`config.mk`:
```
export PLATFORM = asap7
export DESIGN_NAME = ema_threshold_detect
export DESIGN_NICKNAME = d
export VERILOG_FILES = /design/src/rtl/ema_pkg.sv /design/src/rtl/axis_out_reg.sv /design/src/rtl/ema_threshold_detect.sv
export SDC_FILE = /design/constraint.sdc
export NUM_CORES = 1
export LEC_CHECK = 0
export ABC_AREA = 1
export BUFFER_PORTS_ARGS = -buffer_cell BUFx2_ASAP7_75t_R
export CAP_MARGIN = 5
export CORE_ASPECT_RATIO = 0.75
export CORE_UTILIZATION = 55
export CORNER = TC
export CTS_CLUSTER_DIAMETER = 40
export DETAILED_ROUTE_END_ITERATION = 8
export PLACE_DENSITY = 0.89
export RECOVER_POWER = 50
export SYNTH_ARGS = -nofsm -noshare
export SYNTH_HDL_FRONTEND = slang
export SYNTH_SLANG_ARGS = --single-unit
```
`constraint.sdc`:
```
# times in ps, capacitances in fF
create_clock -name ACLK -period 800 [get_ports ACLK]
set_input_delay 40 -clock ACLK [delete_from_list [all_inputs] [get_ports ACLK]]
set_output_delay 40 -clock ACLK [all_outputs]
set_load 1 [all_outputs]
```
`src/rtl/ema_pkg.sv`:
```
// ema_pkg: shared widths, FSM state and event word layout for the EMA stages
package ema_pkg;
  localparam int DATA_WIDTH = 32;
  localparam int IDX_WIDTH = 31;
  localparam int RUN_WIDTH = 8;
  typedef enum logic {LOW, HIGH} state_t;
  typedef struct packed {
    logic dir;
    logic [IDX_WIDTH-1:0] idx;
  } event_t;
endpackage

```
`src/rtl/axis_out_reg.sv`:
```
// axis_out_reg: single-entry AXI4-Stream output register; ready is free whenever the slot is empty or draining
module axis_out_reg
  import ema_pkg::*;
#(
  parameter int W = DATA_WIDTH
) (
  input  logic         clk,
  input  logic         rst,
  input  logic         s_valid,
  input  logic [W-1:0] s_data,
  output logic         s_ready,
  output logic         m_valid,
  output logic [W-1:0] m_data,
  input  logic         m_ready
);
  logic load;
  assign s_ready = ~rst & (~m_valid | m_ready);
  assign load = s_valid & s_ready;
  always_ff @(posedge clk or posedge rst)
    if (rst) begin
      m_valid <= 1'b0;
      m_data <= '0;
    end else begin
      m_valid <= load | (m_valid & ~m_ready);
      if (load) m_data <= s_data;
    end
endmodule

```
`src/rtl/ema_threshold_detect.sv`:
```
// ema_threshold_detect: hysteresis threshold detector with consecutive-sample debounce
// emitting one event beat {direction, sample index} per debounced crossing
module ema_threshold_detect
  import ema_pkg::*;
#(
  parameter logic [DATA_WIDTH-1:0] THRESH_HI = 32'h0000_0400,
  parameter logic [DATA_WIDTH-1:0] THRESH_LO = 32'h0000_0300,
  parameter int DEBOUNCE = 2
) (
  input  logic                  ACLK,
  input  logic                  ARESET,
  input  logic [DATA_WIDTH-1:0] s_axis_tdata,
  input  logic                  s_axis_tvalid,
  output logic                  s_axis_tready,
  output logic [DATA_WIDTH-1:0] m_axis_tdata,
  output logic                  m_axis_tvalid,
  input  logic                  m_axis_tready,
  output logic                  state_o
);
  if (DEBOUNCE < 1 || DEBOUNCE > 255 || THRESH_LO >= THRESH_HI) begin : g_bad_params
    $error("ema_threshold_detect: DEBOUNCE must be 1..255 and THRESH_LO < THRESH_HI");
  end
  state_t state;
  logic [RUN_WIDTH-1:0] run_cnt, run_next;
  logic [IDX_WIDTH-1:0] idx;
  logic fire, qual, hit;
  event_t ev;
  assign fire = s_axis_tvalid & s_axis_tready;
  // in LOW we wait for high samples, in HIGH for low ones; in-band samples never qualify
  assign qual = (state == LOW) ? (s_axis_tdata >= THRESH_HI) : (s_axis_tdata <= THRESH_LO);
  assign run_next = run_cnt + 1'b1;
  assign hit = fire & qual & (run_next == RUN_WIDTH'(DEBOUNCE));
  assign ev = '{dir: state == LOW, idx: idx};
  assign state_o = state == HIGH;
  always_ff @(posedge ACLK or posedge ARESET)
    if (ARESET) begin
      state <= LOW;
      run_cnt <= '0;
      idx <= '0;
    end else if (fire) begin
      idx <= idx + 1'b1;
      run_cnt <= (qual & ~hit) ? run_next : '0;
      if (hit) state <= (state == LOW) ? HIGH : LOW;
    end
  axis_out_reg #(.W(DATA_WIDTH)) u_out (
    .clk(ACLK),
    .rst(ARESET),
    .s_valid(hit),
    .s_data(ev),
    .s_ready(s_axis_tready),
    .m_valid(m_axis_tvalid),
    .m_data(m_axis_tdata),
    .m_ready(m_axis_tready)
  );
endmodule

```
`asap7_excerpts/config.mk`:
```
# From asap7/config.mk (excerpt)
# The design's config.mk overrides what is set with ?=.
export DONT_USE_CELLS          = *x1p*_ASAP7* *xp*_ASAP7*
export DONT_USE_CELLS          += SDF* ICG*
export PLACE_DENSITY ?= 0.60
export MIN_ROUTING_LAYER       ?= M2
export MIN_CLK_ROUTING_LAYER   ?= M4
export MAX_ROUTING_LAYER       ?= M7
```
`asap7_excerpts/tech.lef`:
```
# From asap7/lef/asap7_tech_1x_201209.lef (excerpt)
LAYER M2
  TYPE ROUTING ;
  DIRECTION HORIZONTAL ;
  WIDTH 0.018 ;
  PITCH 0.045 0.036 ;
END M2
LAYER M3
  TYPE ROUTING ;
  DIRECTION VERTICAL ;
  PITCH 0.036 ;
  WIDTH 0.018 ;
END M3
LAYER M4
  TYPE ROUTING ;
  DIRECTION HORIZONTAL ;
  PITCH 0.048 ;
  WIDTH 0.024 ;
END M4
LAYER M5
  TYPE ROUTING ;
  DIRECTION VERTICAL ;
  PITCH 0.048 ;
  WIDTH 0.024 ;
END M5
LAYER M6
  TYPE ROUTING ;
  DIRECTION HORIZONTAL ;
  PITCH 0.064 ;
  WIDTH 0.032 ;
END M6
LAYER M7
  TYPE ROUTING ;
  DIRECTION VERTICAL ;
  PITCH 0.064 ;
  WIDTH 0.032 ;
  TYPE ROUTING ;
  DIRECTION VERTICAL ;
END M7
# From asap7/lef/asap7sc7p5t_28_R_1x_220121a.lef (excerpt)
SITE asap7sc7p5t
  CLASS CORE ;
  SIZE 0.054 BY 0.270 ;
END asap7sc7p5t
```
`asap7_excerpts/setRC.tcl`:
```
# From asap7/setRC.tcl (excerpt)
# kohm/um and fF/um, for estimates until the routed wires are extracted.
set_layer_rc -layer M2 -resistance 4.62311E-02 -capacitance 1.84542E-01
set_layer_rc -layer M3 -resistance 3.63251E-02 -capacitance 1.53955E-01
set_layer_rc -layer M4 -resistance 2.03083E-02 -capacitance 1.89434E-01
set_layer_rc -layer M5 -resistance 1.93005E-02 -capacitance 1.71593E-01
set_layer_rc -layer M6 -resistance 1.18619E-02 -capacitance 1.76146E-01
set_layer_rc -layer M7 -resistance 1.25311E-02 -capacitance 1.47030E-01
set_wire_rc -signal -resistance 3.23151E-02 -capacitance 1.73323E-01
set_wire_rc -clock -resistance 5.13971E-02 -capacitance 1.44549E-01
```
`asap7_excerpts/cells.lib`:
```
/* Excerpt of the cell library that the flow read, with its values unchanged. It holds, for a
   selection of cell families, the type with the most total area after synthesis of run 1. It also
   covers part of the worst setup path after synthesis of run 1. Delay tables are given for some
   arcs of that path, cut to the rows and columns near its slews and loads. Of an arc's conditions,
   only those that set its delay on the path are kept. All files have the units and conditions of
   the first. Everything else is left out. */
/* asap7/lib/NLDM/asap7sc7p5t_INVBUF_RVT_TT_nldm_220122.lib.gz */
library (asap7sc7p5t_INVBUF_RVT_TT_nldm_211120) {
  delay_model : table_lookup;
  capacitive_load_unit (1,ff);
  leakage_power_unit : "1pW";
  time_unit : "1ps";
  voltage_unit : "1V";
  input_threshold_pct_fall : 50;
  input_threshold_pct_rise : 50;
  nom_temperature : 25;
  nom_voltage : 0.7;
  output_threshold_pct_fall : 50;
  output_threshold_pct_rise : 50;
  slew_lower_threshold_pct_fall : 10;
  slew_lower_threshold_pct_rise : 10;
  slew_upper_threshold_pct_fall : 90;
  slew_upper_threshold_pct_rise : 90;
  operating_conditions (PVT_0P7V_25C) {
    process : 1;
    temperature : 25;
    voltage : 0.7;
  }
  lu_table_template (delay_template_7x7_x1) {
    variable_1 : input_net_transition;
    variable_2 : total_output_net_capacitance;
  }
  cell (BUFx3_ASAP7_75t_R) {
    area : 0.08748;
    pin (Y) {
      direction : output;
      function : "A";
      timing () {
        related_pin : "A";
        timing_sense : positive_unate;
        timing_type : combinational;
        cell_rise (delay_template_7x7_x1) {
          index_1 ("10, 20, 40");
          index_2 ("5.76, 11.52");
          values ( \
            "23.7218, 31.6066", \
            "26.961, 34.7612", \
            "32.3295, 40.228" \
          );
        }
      }
    }
    pin (A) {
      direction : input;
      capacitance : 0.62959;
    }
  }
  cell (INVx3_ASAP7_75t_R) {
    area : 0.0729;
    pin (Y) {
      direction : output;
      function : "!A";
      timing () {
        related_pin : "A";
        timing_sense : negative_unate;
        timing_type : combinational;
        cell_rise (delay_template_7x7_x1) {
          index_1 ("5, 10, 20");
          index_2 ("23.04, 46.08, 92.16");
          values ( \
            "34.3457, 64.7798, 125.608", \
            "36.239, 66.6244, 127.381", \
            "39.9343, 70.3694, 131.102" \
          );
        }
      }
    }
    pin (A) {
      direction : input;
      capacitance : 1.76686;
    }
  }
}
/* asap7/lib/NLDM/asap7sc7p5t_OA_RVT_TT_nldm_211120.lib.gz */
library (asap7sc7p5t_OA_RVT_TT_nldm_211120) {
  lu_table_template (delay_template_7x7_x1) {
    variable_1 : input_net_transition;
    variable_2 : total_output_net_capacitance;
  }
  cell (OAI21x1_ASAP7_75t_R) {
    area : 0.11664;
    leakage_power () {
      value : 140.085;
    }
    pin (Y) {
      direction : output;
      function : "(!A1 * !A2) + (!B)";
      timing () {
        related_pin : "B";
        timing_sense : negative_unate;
        timing_type : combinational;
        when : "(!A1 * A2)";
        cell_fall (delay_template_7x7_x1) {
          index_1 ("80, 160, 320");
          index_2 ("2.88, 5.76");
          values ( \
            "32.9824, 45.1841", \
            "43.1117, 59.5788", \
            "56.4126, 78.2367" \
          );
        }
      }
    }
    pin (A1) {
      direction : input;
      capacitance : 1.1124;
    }
    pin (A2) {
      direction : input;
      capacitance : 0.952497;
    }
    pin (B) {
      direction : input;
      capacitance : 1.25069;
    }
  }
}
/* asap7/lib/NLDM/asap7sc7p5t_SEQ_RVT_TT_nldm_220123.lib */
library (asap7sc7p5t_SEQ_RVT_TT_nldm_220123) {
  cell (DFFASRHQNx1_ASAP7_75t_R) {
    area : 0.37908;
    leakage_power () {
      value : 288.555;
    }
    pin (QN) {
      direction : output;
      function : "IQN";
    }
    pin (CLK) {
      direction : input;
      capacitance : 0.462899;
    }
    pin (D) {
      direction : input;
      capacitance : 0.561679;
    }
    pin (RESETN) {
      direction : input;
      capacitance : 0.73979;
    }
    pin (SETN) {
      direction : input;
      capacitance : 1.07945;
    }
    ff (IQN,IQNN) {
      clear : "!SETN";
      clocked_on : "CLK";
      next_state : "!D";
      preset : "!RESETN";
    }
  }
}
/* asap7/lib/NLDM/asap7sc7p5t_SIMPLE_RVT_TT_nldm_211120.lib.gz */
library (asap7sc7p5t_SIMPLE_RVT_TT_nldm_211120) {
  lu_table_template (delay_template_7x7_x1) {
    variable_1 : input_net_transition;
    variable_2 : total_output_net_capacitance;
  }
  cell (AND2x2_ASAP7_75t_R) {
    area : 0.08748;
    pin (Y) {
      direction : output;
      function : "(A * B)";
      timing () {
        related_pin : "B";
        timing_sense : positive_unate;
        timing_type : combinational;
        cell_rise (delay_template_7x7_x1) {
          index_1 ("40, 80");
          index_2 ("1.44, 2.88");
          values ( \
            "29.1856, 32.8519", \
            "35.9253, 39.6315" \
          );
        }
      }
    }
    pin (A) {
      direction : input;
      capacitance : 0.483326;
    }
    pin (B) {
      direction : input;
      capacitance : 0.526322;
    }
  }
  cell (NAND2x1_ASAP7_75t_R) {
    area : 0.08748;
    pin (Y) {
      direction : output;
      function : "(!A) + (!B)";
      timing () {
        related_pin : "B";
        timing_sense : negative_unate;
        timing_type : combinational;
        cell_fall (delay_template_7x7_x1) {
          index_1 ("5, 10, 20, 40");
          index_2 ("0.72, 1.44");
          values ( \
            "6.5223, 8.65977", \
            "8.14373, 10.2745", \
            "10.2158, 13.1088", \
            "12.9037, 16.8992" \
          );
        }
      }
    }
    pin (A) {
      direction : input;
      capacitance : 0.990183;
    }
    pin (B) {
      direction : input;
      capacitance : 0.990331;
    }
  }
  cell (NAND3x1_ASAP7_75t_R) {
    area : 0.16038;
    leakage_power () {
      value : 116.986;
    }
    pin (Y) {
      direction : output;
      function : "(!A) + (!B) + (!C)";
    }
    pin (A) {
      direction : input;
      capacitance : 1.29358;
    }
    pin (B) {
      direction : input;
      capacitance : 1.26033;
    }
    pin (C) {
      direction : input;
      capacitance : 1.208;
    }
  }
  cell (NOR2x1_ASAP7_75t_R) {
    area : 0.08748;
    leakage_power () {
      value : 82.0628;
    }
    pin (Y) {
      direction : output;
      function : "(!A * !B)";
    }
    pin (A) {
      direction : input;
      capacitance : 1.00136;
    }
    pin (B) {
      direction : input;
      capacitance : 1.01718;
    }
  }
}
```
; ---- Use of the excerpt's cells after synthesis of run 1
[synth_cell_usage]
columns = cell, n, area_um2
row1 = DFFASRHQNx1, 72, 27.294
row2 = NAND3x1, 39, 6.255
row3 = NAND2x1, 70, 6.124
row4 = OAI21x1, 43, 5.016
row5 = NOR2x1, 55, 4.811
row6 = AND2x2, 9, 0.787
row7 = BUFx3, 2, 0.175
row8 = INVx3, 1, 0.073
row9 = other types (23), 187, 17.117
row10 = all cells, 478, 67.651

; ---- Cell delays on the worst setup path before layout of run 1
; No wires, ideal clock.
[synth_launch]
path_kind = input -> register
input_arrival_ps = 40.0
[synth_arcs]
columns = cell, pins, edge_in_out, input_slew_ps, load_fF, cell_delay_ps
row1 = INVx3, A -> Y, fall -> rise, 0.0, 54.51, 74.1
row2 = OAI21x1, B -> Y, rise -> fall, 161.8, 2.95, 43.6
row3 = NOR2x1, B -> Y, fall -> rise, 51.9, 1.62, 23.2
row4 = BUFx3, A -> Y, rise -> rise, 28.9, 8.55, 33.1
row5 = AND3x1, C -> Y, rise -> rise, 29.3, 4.71, 45.2
row6 = AND2x2, B -> Y, rise -> rise, 46.5, 1.83, 31.3
row7 = NAND2x1, B -> Y, rise -> fall, 14.5, 0.92, 9.8
row8 = XOR2x2, A -> Y, fall -> rise, 11.1, 0.56, 31.8
[synth_capture]
arrival_time_ps = 332.1
required_ps = 781.0
path_slack_ps = 449.0

==> results of run 1 <==
## metrics by stage
step	util	instances	setup slack (ps)	hold WS, ps	area, um^2
after floorplan	-	549	449	35.7	70.8
after global placement	0.632	675	319	56.4	76.1
after CTS	0.647	693	361	0.509	78.0
after global routing	0.648	694	212	14.6	78.0
after detailed placement	0.632	675	307	56.2	76.1
final	0.648	694	234	17.3	78.0
## area by class of cell
class | instances | area, um^2 | share of cell area
Clock inverter | 4 | 0.321 | 0.00411
Clock buffer | 12 | 1.37 | 0.0176
Tap cell | 70 | 2.04 | 0.0262
Sequential cell | 72 | 27.3 | 0.350
Tie cell | 72 | 3.15 | 0.0404
Multi-Input combinational cell | 304 | 34.6 | 0.443
Inverter | 84 | 3.69 | 0.0473
Timing Repair Buffer | 76 | 5.57 | 0.0714
## kinds of logic after synthesis
| group | share of synthesized area |
|---|---|
| other cells | 0.000647 |
| flops | 0.403 |
| buf+inv | 0.0849 |
| xor+xnor | 0.0808 |
| simple gates | 0.330 |
| compound gates | 0.0998 |
## cells in the mapped netlist
cell	number	area, um^2
AND2x2_ASAP7_75t_R	9	0.787
AND3x1_ASAP7_75t_R	12	1.05
AND4x1_ASAP7_75t_R	6	0.612
AO21x1_ASAP7_75t_R	2	0.175
AO22x1_ASAP7_75t_R	1	0.131
AOI21x1_ASAP7_75t_R	8	0.933
BUFx12f_ASAP7_75t_R	3	0.787
BUFx2_ASAP7_75t_R	9	0.656
BUFx3_ASAP7_75t_R	2	0.175
BUFx4f_ASAP7_75t_R	1	0.117
BUFx6f_ASAP7_75t_R	2	0.292
DFFASRHQNx1_ASAP7_75t_R	72	27.3
INVx1_ASAP7_75t_R	82	3.59
INVx2_ASAP7_75t_R	1	0.0583
INVx3_ASAP7_75t_R	1	0.0729
NAND2x1_ASAP7_75t_R	70	6.12
NAND2x2_ASAP7_75t_R	3	0.437
NAND3x1_ASAP7_75t_R	39	6.25
NOR2x1_ASAP7_75t_R	55	4.81
NOR2x2_ASAP7_75t_R	4	0.583
NOR3x1_ASAP7_75t_R	5	0.802
OA21x2_ASAP7_75t_R	2	0.204
OAI21x1_ASAP7_75t_R	43	5.02
OAI22x1_ASAP7_75t_R	2	0.292
OR2x2_ASAP7_75t_R	1	0.0875
OR3x1_ASAP7_75t_R	1	0.0875
OR4x1_ASAP7_75t_R	7	0.714
TIEHIx1_ASAP7_75t_R	1	0.0437
XNOR2x2_ASAP7_75t_R	3	0.481
XOR2x1_ASAP7_75t_R	1	0.175
XOR2x2_ASAP7_75t_R	30	4.81
## report_power, final
part           internal, uW  switching, uW  total, uW
clock                  33.0           39.2       72.2
combinational          15.6           22.7       38.4
sequential             75.6           7.54       83.2
## state kept, by name, indices dropped and copies added, names as in the netlist
register	flops
idx	31
state_o	1
run_cnt	8
u_out.m_valid	1
u_out.m_data	31
## metal layers
metal	track usage	up-vias
M1	-	1688
M2	0.191	2400
M3	0.184	256
M4	0.0319	63
M5	0.0264	0
M6	0	0
M7	0	-
## worst max path at each step
stage	from	end	slack [ps]	cells past startpoint
finish	ARESET	u_out.m_data[9]	234	11
global route	ARESET	u_out.m_data[25]	212	11
CTS	ARESET	u_out.m_data[25]	361	11
detailed placement	ARESET	u_out.m_data[25]	307	10
global placement	ARESET	u_out.m_data[9]	319	10
floorplan	ARESET	idx[26]	449	8
## worst min-delay path: cells and delay by family
| kind | cells | cell delay [ps] |
|---|---|---|
| compound gates | 1 | 9 |
| buf+inv | 3 | 48 |
## what timing repair did
| item | 4_1_cts | 5_1_grt |
|---|---|---|
| endpoints found under the hold margin | 20 | 1 |
| hold buffers | 2 | 1 |
| resized for setup | 0 | 0 |
| setup buffers | 0 | 0 |
==> summary.md, run 1 <==
| Metric | Value |
|---|---|
| Critical Path, Cell by Cell | BUFx2 > BUFx2 > INVx1 > OAI21x1 > NOR2x1 > NAND2x1 > NOR2x1 > OAI21x1 > NOR2x2 > NAND3x1 > NAND2x1 |
| Synthesis-stage register bit count | 72 |
| Origin of the worst min-delay path | m_axis_tready |
| Worst setup SP type | input pin |
| Critical path start-end classification | input pin to register |
| Synthesized area | ~68 um^2 |
| Final hold violation count | 0 |
| Highest routed metal layer | M5 |
| Synthesis Warnings | 1 |
| Initial core utilization | 0.562 |
| Buffers & Inverters on Critical Path | 3 |
| Amount of wire on M4 after detailed routing | between 100 and 150 um |
| Worst clock skew | about 4.5 ps |
| First DRT Iteration DRCs | between 70 and 80 |
| Vert. Die Dim | between 10 and 15 um |
| Final Power | 194 uW |
| Commonest non-fill, non-tap cell in the layout | INVx1_ASAP7_75t_R |
| Worst supply voltage drop on vdd | just over 900 uV |
| Share of cells above drive strength 1 | 0.232 |
| Number of iterations in the first detailed-routing pass | 2 |
| # H-tree levels | 3 |
| Clock latency on the worst-skew pair | approximately 65 ps |
| Syn-to-layout area delta | 15.3% |
| FMAX | approximately 1.8 GHz |
| Final critical-path share of the clock period | 0.708 |
| Cells after synthesis | 478 |
| Total number of vias | 4407 |
| Setup slack on the worst flop-to-flop path | 346 ps |
| Most used cells in the layout excluding fill and tap cells | 83 x INVx1_ASAP7_75t_R, 75 x BUFx2_ASAP7_75t_R, 72 x DFFASRHQNx1_ASAP7_75t_R, 72 x TIEHIx1_ASAP7_75t_R, 70 x NAND2x1_ASAP7_75t_R |
| Global-route wire length before repair | 1.95 mm |
| Final WL | between 1 and 1.5 mm |
| Relative slew slack | -0.0376 |
| Core ar. | roughly 120 um^2 |
| Leak | 0.0542 uW |
| Slew of the pin with the lowest slew margin | ~330 ps |
| Number of buffers added by the clock tree synthesis step | 9 |
| Endpoint class of the critical path | register |
| Worst min-delay path class | input pin to register |
| Row cnt | 35 |
| Cell with the biggest individual delay on the critical path | INVx1_ASAP7_75t_R |
| Clock tree from TritonCTS | done |
| Crit Reg-Reg Startpoint | u_out.m_valid |
| Fill cell count | 605 |
| Wire length per cell after detailed routing | roughly 1.7 um |
| Total count of max-transition violations in the final report | 38 |
| Width of the die | 14.8 um |
| Number of distinct library cell variants in the gate-level netlist after synthesis | 31 |
| Remaining global-route overflow | 0 |
| M3 routed WL | approximately 600 um |
| Clock-pin slew of the registers on the worst-case setup and hold paths | between 20 and 25 ps |
| Root buffer cell | BUFx4_ASAP7_75t_R |
| Signal arrival time at the worst endpoint | roughly 610 ps |
| Failing checks | max-slew violations |
| Post-detailed-route via-to-cell ratio | around 6.4 |
| DRT antenna net count | 0 |
| Shortest clock period the worst path allows after layout | 566 ps |
| ANT cells | 0 |
| R2R cell count | 8 |
| Max-cap check violation count | 0 |
| Fraction of the yosys area taken by sequential cells | 0.403 |
| Vias in the first global route | ~4400 |
| Setup repair after global routing missed its margin | no |
| Run status | complete, but fails checks |
| Worst hold path endpoint | u_out.m_valid |
| Cell family with the largest share of critical-path delay | simple AND/OR/NAND/NOR gates |
| Global Route Usage Sum | 0.0886 |
| Die Area | ~170 um^2 |
| Total number of clock tree sinks | 72 |
| Buffers added on ports | 70 |
| Power per cell area | between 2000 and 2500 mW/mm^2 |
| Min-Delay Path Depth | 4 |
| IO Count | 71 |
| Number of failing setup endpoints in the final timing report | 0 |
| WP data required | 845 ps |
| Maximum cell stage delay along the critical path | between 100 and 150 ps |
| Final estimated routing congestion in global placement | 0.524 |
| Number of buffers between clock root and the deepest sink | 2 |
| Synthesized area per cell | approximately 0.14 um^2 |
| Remaining design rule violation count | 0 |
| Aggregate negative setup slack | 0 ps |
| M2 wire length | roughly 390 um |
| Worst flop-to-flop path endpoint | u_out.m_data[9] |
| Top fanout value on the critical path | 37 |
| Pin count of the biggest net entering global routing | 38 |
| Detailed Place HPWL | around 870 um |
| Final nets | roughly 660 |
No activity file was read; power rests on OpenSTA's default activity.
==> inputs of run 2 (changes only) <==
- CORE_UTILIZATION: 55 -> 53
- PLACE_DENSITY: 0.89 -> 0.9
- clock period: 800 -> 505 ps (I/O delays scaled with it)
==> summary.md, run 2 (synthesized netlist as in run 1, its figures left out) <==
| Metric | Value |
|---|---|
| Worst min-delay path class | input pin to register |
| ANT cells | 0 (unchanged) |
| WP data required | 551 ps (-294 ps) |
| Max-cap check violation count | 0 (unchanged) |
| Worst supply voltage drop on vdd | 2550 uV (+170%) |
| IO Count | 71 (unchanged) |
| Initial core utilization | 0.550 (-0.0117) |
| Remaining design rule violation count | 0 (unchanged) |
| Most used cells in the layout excluding fill and tap cells | 83 x INVx1_ASAP7_75t_R, 74 x BUFx2_ASAP7_75t_R, 72 x DFFASRHQNx1_ASAP7_75t_R, 72 x TIEHIx1_ASAP7_75t_R, 70 x NAND2x1_ASAP7_75t_R |
| Die Area | 177 um^2 (+3.2%) |
| Signal arrival time at the worst endpoint | 435 ps (-176 ps) |
| Number of failing setup endpoints in the final timing report | 0 (unchanged) |
| Relative slew slack | 0.0112 (+0.0488) |
| Total number of clock tree sinks | 72 (unchanged) |
| Wire length per cell after detailed routing | 1.68 um (-0.46%) |
| Buffers added on ports | 70 (unchanged) |
| M2 Usage GRT | 0.178 (-0.0127) |
| Number of buffers added by the clock tree synthesis step | 9 (unchanged) |
| Storage element area | 27.3 um^2 (unchanged) |
| Final critical-path share of the clock period | 0.772 |
| P_sw | 109 uW (+57%) |
| Share of power burned in the clock network | 0.359 (-0.014) |
| Worst setup SP type | register |
| FMAX | about 2.6 GHz |
| Top fanout value on the critical path | 20 (-46%) |
| Number of iterations in the first detailed-routing pass | 4 (+2) |
| Slew of the pin with the lowest slew margin | 316 ps (-15.6 ps) |
| Sequential power share | 0.439 (+0.010) |
| Final WL | 1.17 mm (-0.17%) |
| # H-tree levels | 3 (unchanged) |
| Leak | 0.0549 uW (+1.2%) |
| Clock latency on the worst-skew pair | 64 ps (-2 ps) |
| First DRT Iteration DRCs | 65 (-12%) |
| DRT antenna net count | 0 (unchanged) |
| Aggregate negative setup slack | 0 ps (unchanged) |
| Endpoint class of the critical path | register |
| Core ar. | 123 um^2 (+2.1%) |
| Clock tree from TritonCTS | done |
| Global Route Usage Sum | 0.0846 (-0.00397) |
| Shortest clock period the worst path allows after layout | 390 ps |
| Final nets | 657 (+0.31%) |
| GRT busiest layer | M3 |
| Net Sw Frac | 0.364 (+0.00593) |
| Total count of max-transition violations in the final report | 0 (-100%) |
| Global-route wire length before repair | 1.96 mm (+0.51%) |
| Root buffer cell | BUFx4_ASAP7_75t_R |
| Post-detailed-route via-to-cell ratio | 6.38 (+0.48%) |
| Registers with the most flip-flops | idx: 31 flops, u_out.m_data: 31 flops, run_cnt: 8 flops |
| Total number of vias | 4441 (+0.77%) |
| Internal Power | 191 uW (+53%) |
| Vert. Die Dim | 11.8 um (+1.5%) |
| Final hold violation count | 0 (unchanged) |
| Syn-to-layout area delta | 15.6% |
| Row cnt | 35 (unchanged) |
| Clock-pin slew of the registers on the worst-case setup and hold paths | 23 ps (about the same) |
| Area used by multi-input combinational logic | 34.6 um^2 (unchanged) |
| Number of buffers between clock root and the deepest sink | 2 (unchanged) |
| Power per cell area | 3840 mW/mm^2 (+54%) |
| M3 track demand over resource | 0.179 (-0.00519) |
| Remaining global-route overflow | 0 (unchanged) |
| Run status | completed |
| DP Area | 76.6 um^2 (+0.57%) |
| Global routing usage on M4 | 0.0336 (+0.00173) |
| Worst clock skew | 3.74 ps (-0.729 ps) |
| Part of the total power dissipated in combinational logic | 0.201 (+0.003) |
| Share of cells above drive strength 1 | 0.235 (+0.00245) |
| Fill cell count | 604 (-0.17%) |
| Pin count of the biggest net entering global routing | 73 (+92%) |
| Detailed Place HPWL | 898 um (+3.3%) |
| Final estimated routing congestion in global placement | 0.549 (+4.8%) |
| Commonest non-fill, non-tap cell in the layout | INVx1_ASAP7_75t_R |
| Setup repair after global routing missed its margin | no |
| Critical path start-end classification | register to register |
| Design area | 78.2 um^2 (+0.22%) |
| Vias in the first global route | 4362 (+0.14%) |
| Width of the die | 15.0 um (+1.6%) |
==> run 2: changes by cell type in the layout (fill, tap and decap cells not counted), sizes merged <==
cell,previous run,this run
INV,88,89
BUF,88,89
==> run 2: layer usage <==
layer,vias to the layer above,routed length (um)
M7,-,0
M6,0,0
M5,0,49
M4,64,123
M3,263,596
M2,2423,399
M1,1691,-
==> run 2: power by group through the flow <==
stage | registers, uW | clock network, uW | logic, uW
final | 132 | 108 | 60.4
after CTS | 132 | 108 | 60.7
after global placement | 135 | 0 | 59.1
after global routing | 133 | 114 | 63.6
after floorplan | 134 | 0 | 50.9
after detailed placement | 135 | 0 | 60.1
==> run 2: worst max-delay path: stages, from the launching register on <==
cell	delay [ps]
DFFASRHQNx1_ASAP7_75t_R	86
NOR2x2_ASAP7_75t_R	28
NAND2x2_ASAP7_75t_R	21
NOR2x2_ASAP7_75t_R	16
NAND2x2_ASAP7_75t_R	23
XNOR2x2_ASAP7_75t_R	43
NAND2x2_ASAP7_75t_R	45
BUFx3_ASAP7_75t_R	66
OAI21x1_ASAP7_75t_R	20
NAND2x1_ASAP7_75t_R	17
==> run 2: metrics by stage <==
stage,total power (uW),util,cells,hold WS [ps],setup WS [ps]
finish,300,0.636,696,2.76,115
global route,311,0.636,696,1.87,99.4
CTS,301,0.637,696,2.21,116
detailed placement,195,0.623,678,41.5,116
global placement,194,0.623,678,41.3,128
floorplan,185,-,549,20.9,169
==> run 2: final timing paths <==
path | from | slack (ps) | to | depth (start not counted)
setup / recovery | run_cnt[1] | 115 | u_out.m_data[14] | 9
hold / removal | m_axis_tready | 3 | u_out.m_valid | 4
setup reg to reg | run_cnt[1] | 115 | u_out.m_data[14] | 9
hold reg to reg | state_o | 62 | state_o | 1
max in group asynchronous | ARESET | 378 | idx[14] | 3
min in group asynchronous | ARESET | 64 | u_out.m_data[4] | 3
==> run 2: final cells by class <==
class / instances / share of cell area
sequential: 72 / 0.349
timing repair buffer: 78 / 0.0752
clock buffer: 11 / 0.0153
multi-input combinational: 304 / 0.442
tap: 70 / 0.0261
inverter: 84 / 0.0472
tie: 72 / 0.0403
clock inverter: 5 / 0.00466
==> run 2: what timing repair did <==
item	4_1_cts	5_1_grt
resized for setup	0	0
setup buffers	0	0
hold buffers	2	0
hold endpoints to repair	1	0
==> inputs of run 3 (changes only) <==
- clock period: 505 -> 317 ps (I/O delays scaled with it)
==> summary.md, run 3 (synthesized netlist as in run 1, its figures left out) <==
| Metric | Value |
|---|---|
| IO Count | 71 (unchanged) |
| Signal arrival time at the worst endpoint | 357 ps (-78 ps) |
| Initial core utilization | 0.550 (unchanged) |
| Global-route wire length before repair | 2.03 mm (+3.4%) |
| Setup slack at placement | 4.82 ps (-111 ps) |
| Remaining global-route overflow | 0 (unchanged) |
| Buffers & Inverters on Critical Path | 1 (unchanged) |
| Maximum cell stage delay along the critical path | 76 ps (-10 ps) |
| Max-cap check violation count | 0 (unchanged) |
| Final WL | 1.22 mm (+4.4%) |
| Number of buffers between clock root and the deepest sink | 2 (unchanged) |
| Hold_ws | 11.0 ps (+8.27 ps) |
| Shortest clock period the worst path allows after layout | 310 ps (-79.8 ps) |
| Remaining design rule violation count | 0 (unchanged) |
| Worst min-delay path class | input pin to register |
| Storage element area | 27.3 um^2 (unchanged) |
| Worst flop-to-flop path endpoint | u_out.m_data[17] |
| Buffers added on ports | 70 (unchanged) |
| Termination of the worst setup path | u_out.m_data[17] |
| Most used cells in the layout excluding fill and tap cells | 83 x INVx1_ASAP7_75t_R, 77 x BUFx2_ASAP7_75t_R, 72 x DFFASRHQNx1_ASAP7_75t_R, 72 x TIEHIx1_ASAP7_75t_R, 70 x NAND2x1_ASAP7_75t_R |
| Top fanout value on the critical path | 19 (-5.0%) |
| Endpoint class of the critical path | register |
| Detailed Place HPWL | 958 um (+6.6%) |
| Final nets | 671 (+2.1%) |
| Cell with the biggest individual delay on the critical path | DFFASRHQNx1_ASAP7_75t_R |
| Final estimated routing congestion in global placement | 0.542 (-1.4%) |
| Setup slack on the worst flop-to-flop path | 7 ps (-108 ps) |
| DRT antenna net count | 0 (unchanged) |
| Run status | completed |
| Vert. Die Dim | 11.8 um (unchanged) |
| Total count of max-transition violations in the final report | 0 (unchanged) |
| Final Power | 485 uW (+62%) |
| Amount of wire on M4 after detailed routing | 136 um (+11%) |
| Commonest non-fill, non-tap cell in the layout | INVx1_ASAP7_75t_R |
| Pin count of the biggest net entering global routing | 73 (unchanged) |
| Row cnt | 35 (unchanged) |
| Clock latency on the worst-skew pair | 64 ps (about the same) |
| Area used by multi-input combinational logic | 34.6 um^2 (+0.17%) |
| Root buffer cell | BUFx4_ASAP7_75t_R |
| Final critical-path share of the clock period | 0.977 (+0.206) |
| Final hold violation count | 0 (unchanged) |
| Leak | 0.0586 uW (+6.8%) |
| Core ar. | 123 um^2 (unchanged) |
| Final worst setup slack | 7.23 ps (-108 ps) |
| Source of the critical timing path | run_cnt[0] |
| Clock-pin slew of the registers on the worst-case setup and hold paths | 23 ps (about the same) |
| FMAX | 3.23 GHz (+26%) |
| Fill cell count | 632 (+4.6%) |
| Die Area | 177 um^2 (unchanged) |
| Syn-to-layout area delta | 18.0% |
| M2 wire length | 408 um (+2.3%) |
| Wire length per cell after detailed routing | 1.72 um (+2.3%) |
| Levels on crit path | 9 (unchanged) |
| First DRT Iteration DRCs | 88 (+35%) |
| Global Route Usage Sum | 0.0883 (+0.00373) |
| Slew of the pin with the lowest slew margin | 318 ps (+1.38 ps) |
| Clock tree from TritonCTS | done |
| Crit Reg-Reg Startpoint | run_cnt[0] |
| Registers with the most flip-flops | idx: 31 flops, u_out.m_data: 31 flops, run_cnt: 8 flops |
| Width of the die | 15.0 um (unchanged) |
| Number of iterations in the first detailed-routing pass | 4 (unchanged) |
| WP data required | 364 ps (-186 ps) |
| Number of failing setup endpoints in the final timing report | 0 (unchanged) |
| Worst supply voltage drop on vdd | 2780 uV (+9.2%) |
| Post-detailed-route via-to-cell ratio | 6.31 (-1.1%) |
| Total number of vias | 4482 (+0.92%) |
| Setup repair after global routing missed its margin | yes |
| Relative slew slack | 0.00687 (-0.00432) |
| Critical Path Most Common Cell | NAND2x2_ASAP7_75t_R |
| Critical path start-end classification | register to register |
| Final core occ | 0.649 (+0.0136) |
| Number of buffers added by the clock tree synthesis step | 9 (unchanged) |
| Worst clock skew | 3.85 ps (+0.113 ps) |
| R2R cell count | 9 (unchanged) |
| Cell family with the largest share of critical-path delay | simple AND/OR/NAND/NOR gates |
| M3 routed WL | 621 um (+4.2%) |
| ANT cells | 0 (unchanged) |
| Critical Path, Cell by Cell | NOR2x2 > NAND2x2 > NOR2x2 > NAND2x2 > XNOR2x2 > NAND2x2 > BUFx12f > OAI21x1 > NAND2x1 |
| Worst setup SP type | register |
| Vias in the first global route | 4431 (+1.6%) |
| Aggregate negative setup slack | 0 ps (unchanged) |
| Share of cells above drive strength 1 | 0.253 (+0.0183) |
| Power per cell area | 6070 mW/mm^2 (+58%) |
| Total number of clock tree sinks | 72 (unchanged) |
| # H-tree levels | 3 (unchanged) |
[run 3: cell count changes in the layout (fill, tap and decap cells not counted)]
cell,delta
INVx3_ASAP7_75t_R,-3
BUFx2_ASAP7_75t_R,+3
NOR2x2_ASAP7_75t_R,+1
INVx5_ASAP7_75t_R,+1
BUFx12f_ASAP7_75t_R,+1
INVx4_ASAP7_75t_R,+1
BUFx4f_ASAP7_75t_R,+1
NOR2x1_ASAP7_75t_R,-1
BUFx3_ASAP7_75t_R,+9
BUFx6f_ASAP7_75t_R,-1
BUFx10_ASAP7_75t_R,+2
[run 3: final cells by class]
| cell class | count | area share |
|---|---|---|
| clock buffers | 12 | 0.0159 |
| clock inverters | 4 | 0.00420 |
| inverters | 84 | 0.0462 |
| multi-input cells | 304 | 0.434 |
| flip-flops and latches | 72 | 0.342 |
| well taps | 70 | 0.0256 |
| tie cells | 72 | 0.0394 |
| repair buffers | 92 | 0.0933 |
[run 3: metal layers]
metal  part of all wire  GRT usage
M7                    0          0
M6                    0          0
M5                0.043     0.0266
M4                 0.11     0.0307
M3                 0.51      0.186
M2                 0.33      0.189
[run 3: worst min-delay path, cell delays in order]
cell	delay [ps]
BUFx2_ASAP7_75t_R	13
BUFx2_ASAP7_75t_R	18
BUFx2_ASAP7_75t_R	18
OAI22x1_ASAP7_75t_R	8
BUFx2_ASAP7_75t_R	18
[run 3: what timing repair did]
action / in CTS / in global routing
setup endpoints to repair: 0 / 24
gates resized for setup: 0 / 4
hold buffers: 4 / 0
setup buffers: 0 / 2
hold endpoints to repair: 73 / 0
[run 3: how the worst min path moves through the flow]
stage | start | endpoint | slack (ps) | cells past startpoint
4_1_cts | ARESET | u_out.m_data[29] | 9 | 4
6_report | m_axis_tready | u_out.m_valid | 11 | 5
5_1_grt | m_axis_tready | u_out.m_valid | 10 | 5
3_5_place_dp | m_axis_tready | u_out.m_valid | 33 | 2
2_1_floorplan | m_axis_tready | u_out.m_valid | 12 | 1
3_3_place_gp | m_axis_tready | u_out.m_valid | 32 | 2
[run 3: stage by stage]
step | instance area [um^2] | std cells
finish | 79.9 | 710
global route | 79.9 | 710
CTS | 79.6 | 708
detailed placement | 77.7 | 688
global placement | 77.7 | 688
floorplan | 70.8 | 549
[run 3: power by group]
part	total [uW]	internal, uW	switching [uW]
registers	207	191	16.3
clock network	175	76.2	98.3
logic	103	42.2	61.1
total	485	309	176
